**src/rtl/serial_add_ctrl_pkg.sv**
```systemverilog
// Shared definitions for the bit-serial adder controller: FSM state
// encodings, the default operand width and the bit-counter width helper.
package serial_add_ctrl_pkg;

  // Default operand width when the instantiating scope does not override W.
  localparam int SERIAL_ADD_W = 4;

  // Controller states; encodings are fixed so waveforms and checkers can
  // decode the debug state output directly.
  typedef enum logic [1:0] {
    IDLE = 2'd0,
    RUN  = 2'd1,
    DONE = 2'd2
  } state_e;

  // Bit counter needs clog2(W) bits, but never fewer than one.
  function automatic int cnt_width(input int w);
    return (w > 1) ? $clog2(w) : 1;
  endfunction

endpackage

```
**src/rtl/serial_add_ctrl_full_adder.sv**
```systemverilog
// 1-bit full adder shared by the team's arithmetic exercises; the serial
// controller time-shares a single instance of it.
module full_adder (
  input  logic a_i,
  input  logic b_i,
  input  logic ci_i,
  output logic s_o,
  output logic co_o
);

  // Plain sum/majority-carry equations.
  always_comb begin
    s_o  = a_i ^ b_i ^ ci_i;
    co_o = (a_i & b_i) | (a_i & ci_i) | (b_i & ci_i);
  end

endmodule

```
**src/rtl/serial_add_ctrl.sv**
```systemverilog
// Bit-serial adder controller: adds two W-bit operands LSB first, one bit
// per clock, through one full_adder. Operands are latched on an accepted
// start; the sum is assembled in a shift register and published with a
// one-cycle done pulse, W+1 cycles after the start is sampled.
// Optional feature macro: SERIAL_ADD_OVF_EN adds the signed-overflow
// output ovf, loaded and held alongside sum.
//
// Handshake: start is a request sampled only in IDLE or DONE (ignored in
// RUN, never queued); busy is high for exactly the W RUN cycles; done is
// high for exactly the one DONE cycle, and sum/cout(/ovf) are valid from
// that cycle until the next result is published or reset.
module serial_add_ctrl
  import serial_add_ctrl_pkg::*;
#(
  parameter int W = SERIAL_ADD_W
) (
  input  logic         clk,
  input  logic         rst_n,
  input  logic         start,
  input  logic [W-1:0] a,
  input  logic [W-1:0] b,
  input  logic         cin,
  output logic         busy,
  output logic         done,
  output logic [W-1:0] sum,
  output logic         cout,
`ifdef SERIAL_ADD_OVF_EN
  output logic         ovf,
`endif
  output state_e       state_o
);

  localparam int            CW       = cnt_width(W);
  localparam logic [CW-1:0] CNT_LAST = CW'(W - 1);

  state_e          state_q,  state_d;
  logic [W-1:0]    a_sh_q,   a_sh_d;
  logic [W-1:0]    b_sh_q,   b_sh_d;
  logic [W-1:0]    sum_sh_q, sum_sh_d;
  logic [W-1:0]    sum_q,    sum_d;
  logic            carry_q,  carry_d;
  logic            cout_q,   cout_d;
  logic [CW-1:0]   cnt_q,    cnt_d;
`ifdef SERIAL_ADD_OVF_EN
  logic            ovf_q,    ovf_d;
`endif

  logic            fa_sum;
  logic            fa_cout;
  logic            accept;
  logic [W-1:0]    sum_next;

  // The single shared adder always looks at the current LSBs and carry.
  full_adder u_fa (
    .a_i  (a_sh_q[0]),
    .b_i  (b_sh_q[0]),
    .ci_i (carry_q),
    .s_o  (fa_sum),
    .co_o (fa_cout)
  );

  // Sum shift register with this cycle's bit inserted at the top; after
  // W shifts the LSB of the result has reached bit 0.
  always_comb begin
    sum_next = (sum_sh_q >> 1) | (W'(fa_sum) << (W - 1));
  end

  // Next-state and datapath control; defaults hold every register.
  always_comb begin
    state_d  = state_q;
    a_sh_d   = a_sh_q;
    b_sh_d   = b_sh_q;
    sum_sh_d = sum_sh_q;
    sum_d    = sum_q;
    carry_d  = carry_q;
    cout_d   = cout_q;
    cnt_d    = cnt_q;
`ifdef SERIAL_ADD_OVF_EN
    ovf_d    = ovf_q;
`endif
    accept   = 1'b0;

    case (state_q)
      IDLE: begin
        accept = start;
      end
      RUN: begin
        sum_sh_d = sum_next;
        carry_d  = fa_cout;
        a_sh_d   = a_sh_q >> 1;
        b_sh_d   = b_sh_q >> 1;
        cnt_d    = cnt_q + 1'b1;
        if (cnt_q == CNT_LAST) begin
          // Last bit: publish the result including the bit added now.
          state_d = DONE;
          sum_d   = sum_next;
          cout_d  = fa_cout;
`ifdef SERIAL_ADD_OVF_EN
          // carry_q is the carry into the MSB, fa_cout the carry out.
          ovf_d   = carry_q ^ fa_cout;
`endif
        end
      end
      DONE: begin
        // A start here chains straight into the next operation.
        accept = start;
        if (!start) begin
          state_d = IDLE;
        end
      end
      default: begin
        state_d = IDLE;
      end
    endcase

    if (accept) begin
      state_d  = RUN;
      a_sh_d   = a;
      b_sh_d   = b;
      carry_d  = cin;
      cnt_d    = '0;
      sum_sh_d = '0;
    end
  end

  // State and datapath registers with synchronous active-low reset.
  always_ff @(posedge clk) begin
    if (!rst_n) begin
      state_q  <= IDLE;
      a_sh_q   <= '0;
      b_sh_q   <= '0;
      sum_sh_q <= '0;
      sum_q    <= '0;
      carry_q  <= 1'b0;
      cout_q   <= 1'b0;
      cnt_q    <= '0;
`ifdef SERIAL_ADD_OVF_EN
      ovf_q    <= 1'b0;
`endif
    end else begin
      state_q  <= state_d;
      a_sh_q   <= a_sh_d;
      b_sh_q   <= b_sh_d;
      sum_sh_q <= sum_sh_d;
      sum_q    <= sum_d;
      carry_q  <= carry_d;
      cout_q   <= cout_d;
      cnt_q    <= cnt_d;
`ifdef SERIAL_ADD_OVF_EN
      ovf_q    <= ovf_d;
`endif
    end
  end

  // Status and result outputs decoded from registered state.
  always_comb begin
    busy    = (state_q == RUN);
    done    = (state_q == DONE);
    sum     = sum_q;
    cout    = cout_q;
    state_o = state_q;
`ifdef SERIAL_ADD_OVF_EN
    ovf     = ovf_q;
`endif
  end

endmodule

```
**config.mk**
```make
export PLATFORM = asap7
export DESIGN_NAME = serial_add_ctrl
export DESIGN_NICKNAME = d
export VERILOG_FILES = /design/src/rtl/serial_add_ctrl_pkg.sv /design/src/rtl/serial_add_ctrl_full_adder.sv /design/src/rtl/serial_add_ctrl.sv
export SDC_FILE = /design/constraint.sdc
export NUM_CORES = 1
export LEC_CHECK = 0
export ABC_AREA = 1
export BUFFER_PORTS_ARGS = -buffer_cell BUFx2_ASAP7_75t_R
export CAP_MARGIN = 10
export CORE_MARGIN = 1.5
export CORE_UTILIZATION = 40
export CORNER = BC
export DETAILED_ROUTE_END_ITERATION = 12
export PLACE_DENSITY = 0.71
export SLEW_MARGIN = 20
export SYNTH_ARGS = -nofsm -noshare
export SYNTH_HDL_FRONTEND = slang
export SYNTH_SLANG_ARGS = --single-unit
```
**constraint.sdc**
```tcl
# times in ps, capacitances in fF
create_clock -name clk -period 155 [get_ports clk]
set_input_delay 0 -clock clk [delete_from_list [all_inputs] [get_ports clk]]
set_output_delay 0 -clock clk [all_outputs]
set_load 1 [all_outputs]
```
**Yosys cells after proc, flatten, opt, wreduce, memory -nomap -nowiden**

Cells that the tools add are included.

- Bits in registers: 22
- Bits in latches: 0
- Bits in writable memories: 0
- Memory bits (read-only): 0
- Input port bits: 12
- Output and inout port bits: 9
- Memories kept: 0

- Add/sub/neg operators: 1
- Multiply operators: 0
- Divide/modulo/power cells: 0
- Magnitude comparators: 0
- Eq/ne operators: 8
- Shift-type cells: 0
- Mux-type cells: 11
- Bitwise logic cells: 10
- Reduce and logical (&&, ||, !) cells: 7

Operator list:

| operator | count |
|---|---|
| 2-to-1 mux 4 bit | 4 |
| case mux 2 bit (3 select lines) | 1 |
| AND reduction 3 bit | 2 |
| == test 2 bit (second input constant) | 2 |
| 2-to-1 mux 1 bit | 4 |
| 2-to-1 mux 2 bit | 2 |
| != test 2 bit (second input constant) | 2 |
| OR 3 x 4 -> 4 bit | 1 |
| OR reduction 2 bit | 2 |
| AND 1 bit | 3 |
| != test 3 x 1 -> 1 bit (second input constant) | 1 |
| != test 3 x 2 -> 1 bit (second input constant) | 1 |
| adder 2 x 1 -> 2 bit (second input constant) | 1 |
| == test 2 x 1 -> 1 bit (second input constant) | 1 |
| zero test 2 bit | 1 |
| != test 2 x 1 -> 1 bit (second input constant) | 1 |
| inverter 1 bit | 2 |
| OR 1 bit | 2 |
| AND reduction 2 bit | 1 |
| nonzero test 2 bit | 1 |
| bitwise XOR 1 bit | 2 |

**Longest topological paths before layout**

Gate-level depths: netlist of run 1.

- Depth in word-level cells: 5
- Mapped depth: 7
- Mapped depth without buffers: 5

**Hierarchy**

Synthesis of run 1 repeated with hierarchy kept, for this count alone.

- Cell total of the unflattened synthesis: 126
- Area total of the unflattened synthesis: 16.869 sq um

By module, submodules not included:

| module | instances | cells each | area each (sq um) |
|---|---|---|---|
| serial_add_ctrl | 1 | 123 | 16.519 |
| full_adder | 1 | 3 | 0.350 |

**Worst setup path after synthesis of run 1**

No wires, ideal clock.

- Path kind: reg2reg
- Start: register state_q[1], in the netlist state_o[1]
- End: register cout_q, in the netlist cout
- Arrival time: 136.5 ps
- Setup slack: 3.1 ps
- Stages on the path, launching flop included: 6
- Clock period less this slack: 151.9 ps
- Cell sequence: DFFHQNx1 -> INVx6 -> NOR2x2 -> NAND2x2 -> AND2x4 -> NOR2x2

- Cells in the longest elaborated chain, start to end: 2

Ends and longest elaborated chain:

| element | RTL line | text |
|---|---|---|
| start: declaration | serial_add_ctrl.sv:36 | `state_e state_q, state_d;` |
| start signal: assignment | serial_add_ctrl.sv:141 | `state_q <= state_d;` |
| == test 2 x 1 -> 1 bit | - |  |
| via busy | serial_add_ctrl.sv:23 | `output logic busy,` |
| AND reduction 2 bit (no line) | - |  |
| end signal: assignment | serial_add_ctrl.sv:147 | `cout_q <= cout_d;` |
| end: declaration | serial_add_ctrl.sv:42 | `logic cout_q, cout_d;` |

The timed path passes the listed nets, and every way through them passes these cells.
A chain may end at the register's enable or synchronous reset.

**Worst setup path in the final report of run 1**

- Start: register state_q[1], in the netlist state_o[1]
- End: register sum_sh_q[2]

- Cells in the longest elaborated chain, start to end: 4
- Elaborated cells on any way between the ends: 6
- Those cells by class: 2 x eq/ne; 1 x mux; 3 x reduce/logical

Ends and longest elaborated chain:

| element | RTL line | text |
|---|---|---|
| == test 2 bit / zero test 2 bit (equally long branches) | serial_add_ctrl.sv:83 | `case (state_q)` |
| OR reduction 2 bit (no line) | - |  |
| 2-to-1 mux 1 bit | serial_add_ctrl.sv:83 |  |
| OR reduction 2 bit (no line) | - |  |
| end signal: assignment | serial_add_ctrl.sv:144 | `sum_sh_q <= sum_sh_d;` |
| end: declaration | serial_add_ctrl.sv:39 | `logic [W-1:0] sum_sh_q, sum_sh_d;` |

Parallel ways exist; a longest one is shown, timed or not.

==> results of run 1 <==
cell usage in the layout (no fill, tap or decap):
| cell | instances |
|---|---|
| BUFx12 | 1 |
| NOR2x1 | 10 |
| NAND3x1 | 7 |
| AND3x1 | 2 |
| AND2x4 | 2 |
| BUFx2 | 47 |
| NOR3x1 | 2 |
| AOI21x1 | 14 |
| BUFx3 | 9 |
| DFFHQNx1 | 20 |
| OR2x2 | 1 |
| BUFx6f | 3 |
| AO21x1 | 1 |
| AOI211x1 | 4 |
| INVx4 | 1 |
| AND2x2 | 1 |
| AOI22x1 | 2 |
| NOR2x2 | 4 |
| NAND2x2 | 2 |
| INVx5 | 1 |
| OAI21x1 | 5 |
| INVx1 | 24 |
| DFFHQNx2 | 1 |
| FAx1 | 1 |
| NAND2x1 | 17 |
| INVx6 | 1 |
kinds of logic after synthesis:
group,count (synthesis),synth area share (%)
buf+inv,30,10.6
simple gates,48,31.8
compound gates,26,19.7
fa+ha+maj,1,1.22
flops,21,36.6
where the power goes:
group	total, uW	internal (uW)	switching [uW]
registers	224	217	6.77
logic	120	52.4	68.0
clock network	135	70.1	65.4
timing repair:
item | CTS | global route
pin swaps | 1 | 2
setup endpoints to repair | 1 | 6
endpoints found under the hold margin | 13 | 0
setup buffers | 3 | 2
resized for setup | 1 | 0
hold buffers | 24 | 0
cells in the mapped netlist:
cell,instances
INVx5,1
FAx1,1
BUFx3,1
AOI21x1,14
NAND2x1,17
INVx6,1
AO21x1,1
NAND2x2,2
AND2x2,1
INVx4,1
NOR3x1,2
NOR2x1,10
AOI211x1,4
AND3x1,2
BUFx12f,1
NOR2x2,4
AND2x4,2
DFFHQNx1,21
BUFx2,1
OR2x2,1
AOI22x1,2
INVx1,24
NAND3x1,7
OAI21x1,5
cell type report:
cell class / count / area [sq um]
Clock buffer: 4 / 0.452
Fill cell: 209 / 17.4
Inverter: 27 / 1.36
Multi-Input combinational cell: 75 / 8.82
Sequential cell: 21 / 6.14
Tap cell: 46 / 1.34
Timing Repair Buffer: 56 / 4.43
worst max-delay path by stage:
| stage | start | end |
|---|---|---|
| floorplan | state_o[1] | cout |
| global placement | state_o[0] | a_sh_q[3] |
| detailed placement | state_o[0] | a_sh_q[2] |
| CTS | state_o[0] | b_sh_q[2] |
| global route | state_o[0] | b_sh_q[2] |
| finish | state_o[1] | sum_sh_q[2] |
layer usage:
metal  vias up  part of all wire [%]  GRT usage, %
M5           0                   6.0          2.33
M1         502                     -             -
M4          15                   4.9          1.01
M2         599                    39          9.04
M3          32                    49          8.61
M6           0                     0             0
M7           -                     0             0
through the flow:
stage          hold WS [ps]  power (uW)
2_1_floorplan        -0.572         312
3_3_place_gp           16.0         332
3_5_place_dp           15.6         333
4_1_cts               0.988         480
5_1_grt                1.00         494
6_report               1.31         480
state kept, by name, indices dropped and copies added, names as in the netlist:
register  count
a_sh_q        4
b_sh_q        4
carry_q       1
cnt_q         2
cout          1
state_o       2
sum           4
sum_sh_q      3
worst max-delay path: cells and delay by family (launching register included):
kind | cells | cell delay [ps]
flip-flops | 1 | 53
AND/OR/NAND/NOR | 2 | 31
AO/OA/AOI/OAI | 1 | 11
buffers and inverters | 2 | 42
==> key figures, run 1 <==
Timing
  • Fin worst setup slack: 5.74 ps
  • RSZ-0062 raised after global routing: no
  • Final Cycle Share: 96.3%
  • Final slew viol count: 0
  • Fin. Hold Viols: 0
  • Tmin final: 149 ps
  • Setup TNS: 0 ps
  • Final setup vio count: 0
  • FMAX: 6700 MHz
  • Least-Margin Pin Slew: 45.6 ps
  • Clock Skew: 2.35 ps
  • Slew headroom: 85.8%

Global route
  • Gr usage total: 4.31%
  • First-pass GRT wire length: 511 um
  • Largest net degree at the start of global routing: 13
  • Overflow after GRT: 0
  • Vias in the first global route: 1237

Clock network
  • CTS tree: built
  • H-tree levels: 1
  • Worst-skew pair later-pin latency: 35 ps
  • CTS Sinks: 21
  • Max clock buf depth: 2
  • Clock transition at the registers of the reported paths: 27 ps
  • CTS root buf: BUFx2
  • Num CTS Buffers: 3

Detailed routing
  • Total number of vias: 1148
  • M3 routed WL: 140 um
  • Via density: 5.01
  • Wire per inst: 1.24 um
  • 1st-iter DRT viols: 29
  • First-pass detailed-route iteration total: 2
  • DRC errors left: 0
  • Final ANT Viol Nets: 0
  • DRT M2 WL: 112 um
  • M4 wire length: 14 um
  • Final WL: 284 um

Worst setup path
  • FF-to-FF setup slack: 6 ps
  • CP Capture Type: register
  • Data arrival time of the critical path: 174 ps
  • Crit-path cells: BUFx3 -> NAND2x1 -> BUFx6f -> NOR2x1 -> AOI211x1
  • Origin of the critical flop-to-flop path: state_o[1]
  • Worst-path fanout max: 7
  • CP startpoint kind: register
  • CP peak stage delay: 53 ps
  • Setup Crit Path Kind: reg -> reg
  • R2R depth: 5
  • Reg-to-reg endpoint: sum_sh_q[2]
  • Worst EP required: 180 ps
  • Slowest-stage cell, CP: DFFHQNx2

Floorplanning
  • Die area: 89.6 sq um
  • FP Rows: 23
  • Vert. Die Dim: 9.47 um
  • Top Ports: 21
  • Initial Util: 41.9%
  • Core area: 39.9 sq um
  • Die width: 9.47 um

Placed design
  • Routability Congestion: 0.461
  • Setup WS pre-CTS: 6.12 ps
  • Dpl hpwl: 229 um
  • Area after DPL: 19.8 sq um
  • PortBufs: 20
  • Dpl cells: 196

Min path
  • Hold EP: b_sh_q[3]
  • Hold path startpoint: b[3]
  • Worst Hold Path Cells: 5
  • Hold Crit Class: in -> reg

Logic synthesis
  • Cell count after synthesis: 126
  • Syn Area/Cell: 0.133 sq um
  • Post-synth top area share: 36.6%
  • Synthesized area: 16.7 sq um
  • #FFs+latches synth: 21
  • Synth area leader: DFFHQNx1
  • Mapped Nets: 139
  • Sequential element share of the synthesized area: 36.6%
  • Area contributors post-synth: DFFHQNx1 (37%), AOI21x1 (9.8%), NAND2x1 (8.9%)
  • Ys Warns: 1
  • Post-synthesis cell type count: 24

Final layout
  • Layout Nets: 197
  • Design Area, Final: 22.5 sq um
  • Non-filler cells, final: 229
  • Share of layout cells above drive strength 1: 40.4%
  • Fin util: 56.5%
  • Antenna cells: 0
  • Synth-to-Final Area Change: 34.8%

Outcome
  • Status: complete, no violations

Power and ir drop
  • Pleak: 0.0133 uW
  • Pwr/cell area: 21300 nW/um^2
  • Peak supply drop: 7310 uV

Run
  • Max Cap Violations: 0
Power figures use the tool's default switching activity.
==> inputs of run 2 (changes only) <==
- CAP_MARGIN: 10 -> default
- CTS_BUF_LIST: default -> BUFx2_ASAP7_75t_R BUFx4_ASAP7_75t_R BUFx8_ASAP7_75t_R
==> run 2 against run 1 <==
Routed wire length unchanged. Worst setup slack worse by 0.068 ps. Utilization decreased by 0.40 points. Global-route usage down 0.056 points. Clock skew is essentially flat. Register-to-register slack hardly changed. First-iteration DRC count decreased by 14%. Sequential share of layout area is 0.20 points higher. Clock power down 30%. Combinational power is essentially flat. Cell count is the same. Worst hold slack better by 0.10 ps.
==> key figures, run 2 (synthesis results as in run 1) <==
Power and ir drop
  • Pleak: 0.0131 uW (-1.4%)
  • Pwr/cell area: 19600 nW/um^2 (-7.8%)
  • Clock share of power: 21.5% (-6.7 points)
  • Sw Share: 32.0% (+2.8 points)
  • Sequential share of power: 51.1% (+4.4 points)
  • Logic pwr share: 27.5% (+2.4 points)
  • Int Power: 299 uW (-12%)
  • Peak supply drop: 7200 uV (-1.5%)
  • Net Sw Power: 141 uW (+0.31%)
  • Power after layout: 439 uW (-8.5%)

Timing
  • Clock Skew: 2.35 ps (-0.00538 ps)
  • Least-Margin Pin Slew: 46.1 ps (+0.499 ps)
  • Fin. Hold Viols: 0 (unchanged)
  • Final slew viol count: 0 (unchanged)
  • Final Cycle Share: 96.3% (about the same)
  • Slew headroom: 85.6% (-0.16 points)
  • RSZ-0062 raised after global routing: no
  • FMAX: 6700 MHz (about the same)
  • Tmin final: 149 ps (+0.0682 ps)
  • Setup TNS: 0 ps (unchanged)
  • Final setup vio count: 0 (unchanged)

Clock network
  • Num CTS Buffers: 3 (unchanged)
  • H-tree levels: 1 (unchanged)
  • Worst-skew pair later-pin latency: 35 ps (about the same)
  • Max clock buf depth: 2 (unchanged)
  • CTS tree: built
  • CTS root buf: BUFx2
  • CTS Sinks: 21 (unchanged)
  • Clock transition at the registers of the reported paths: 27 ps (about the same)

Worst setup path
  • Setup Crit Path Kind: reg -> reg
  • Crit-path cells: BUFx3 -> NAND2x1 -> BUFx6f -> NOR2x1 -> AOI211x1
  • CP peak stage delay: 53 ps (about the same)
  • Slowest-stage cell, CP: DFFHQNx2
  • Data arrival time of the critical path: 174 ps (about the same)
  • Worst EP required: 180 ps (about the same)
  • CP Capture Type: register
  • Worst-path fanout max: 7 (unchanged)
  • R2R depth: 5 (unchanged)
  • CP startpoint kind: register

Global route
  • Overflow after GRT: 0 (unchanged)
  • First-pass GRT wire length: 507 um (-0.78%)
  • Vias in the first global route: 1236 (-0.081%)
  • Largest net degree at the start of global routing: 13 (unchanged)
  • Gr usage total: 4.26% (-0.056 points)

Min path
  • Hold Crit Class: in -> reg
  • Worst Hold Path Cells: 6 (+1)

Floorplanning
  • Die width: 9.47 um (unchanged)
  • FP Rows: 23 (unchanged)
  • Initial Util: 41.9% (unchanged)
  • Core area: 39.9 sq um (unchanged)
  • Top Ports: 21 (unchanged)
  • Die area: 89.6 sq um (unchanged)
  • Vert. Die Dim: 9.47 um (unchanged)

Final layout
  • Most common cell after layout, fill and taps aside: BUFx2
  • Non-filler cells, final: 229 (unchanged)
  • Fin util: 56.1% (-0.40 points)
  • Synth-to-Final Area Change: 33.8%
  • Commonest non-fill, non-tap cells in the layout: BUFx2 (46), INVx1 (24), DFFHQNx1 (20)
  • Share of layout cells above drive strength 1: 40.4% (unchanged)
  • Antenna cells: 0 (unchanged)
  • Layout Nets: 197 (unchanged)

Placed design
  • Dpl cells: 196 (unchanged)
  • PortBufs: 20 (unchanged)
  • Routability Congestion: 0.461 (unchanged)
  • Dpl hpwl: 229 um (unchanged)

Detailed routing
  • Via density: 5.03 (+0.35%)
  • DRC errors left: 0 (unchanged)
  • Final WL: 284 um (unchanged)
  • First-pass detailed-route iteration total: 2 (unchanged)
  • Final ANT Viol Nets: 0 (unchanged)
  • Total number of vias: 1152 (+0.35%)
  • 1st-iter DRT viols: 25 (-14%)
  • Wire per inst: 1.24 um (unchanged)

Run
  • Max Cap Violations: 0 (unchanged)

Outcome
  • Status: complete, no violations
[run 2: cell types whose count changed in the layout (fill, tap and decap cells not counted), sizes merged]
| cell | before | now |
|---|---|---|
| BUF | 60 | 59 |
| INV | 27 | 28 |
[run 2: cell type report]
type | instances | area [sq um]
multi-input combinational | 75 | 8.82
clock inverter | 1 | 0.0583
sequential | 21 | 6.14
timing repair buffer | 56 | 4.45
clock buffer | 3 | 0.219
fill | 214 | 17.5
inverter | 27 | 1.36
tap | 46 | 1.34
[run 2: power by group through the flow]
stage | combinational [uW] | clock (uW) | sequential [uW]
after floorplan | 80.6 | 0 | 232
after global placement | 99.7 | 0 | 232
after detailed placement | 101 | 0 | 232
after CTS | 114 | 95.4 | 224
after global routing | 127 | 101 | 225
final | 121 | 94.4 | 224
[run 2: worst max-delay path: cells and delay by family (launching register included)]
kind,cells,cell delay [ps]
compound gates,1,11
buf+inv,2,42
flops,1,53
simple gates,2,31
[run 2: per-stage QoR]
stage	hold WS (ps)	instance area [sq um]	setup slack, ps
6_report	1.42	22.4	5.67
5_1_grt	1.28	22.4	1.87
4_1_cts	1.08	21.9	0.0285
3_5_place_dp	15.6	19.8	6.12
3_3_place_gp	16.0	19.8	6.61
2_1_floorplan	-0.572	16.7	3.06
[run 2: routing by layer]
metal	up-vias	wire [um]	share of wire (%)	global-route usage [%]
M3	33	139	49	8.68
M6	0	0	0	0
M2	602	113	40	8.80
M4	15	14	4.9	1.01
M5	0	16	5.6	2.19
M1	502	-	-	-
M7	-	0	0	0
[run 2: path summary, 6_finish.rpt]
kind	from	to	slack, ps
worst max-delay path	state_o[1]	sum_sh_q[2]	6
worst min-delay path	b[1]	b_sh_q[1]	1
worst max register to register	state_o[1]	sum_sh_q[2]	6
worst min register to register	cnt_q[1]	cnt_q[1]	38
[run 2: timing repair]
item / CTS / global route
hold buffers: 23 / 0
endpoints found under the hold margin: 13 / 0
resized for setup: 1 / 0
setup buffers: 1 / 5
pin swaps: 1 / 2
setup endpoints to repair: 1 / 7
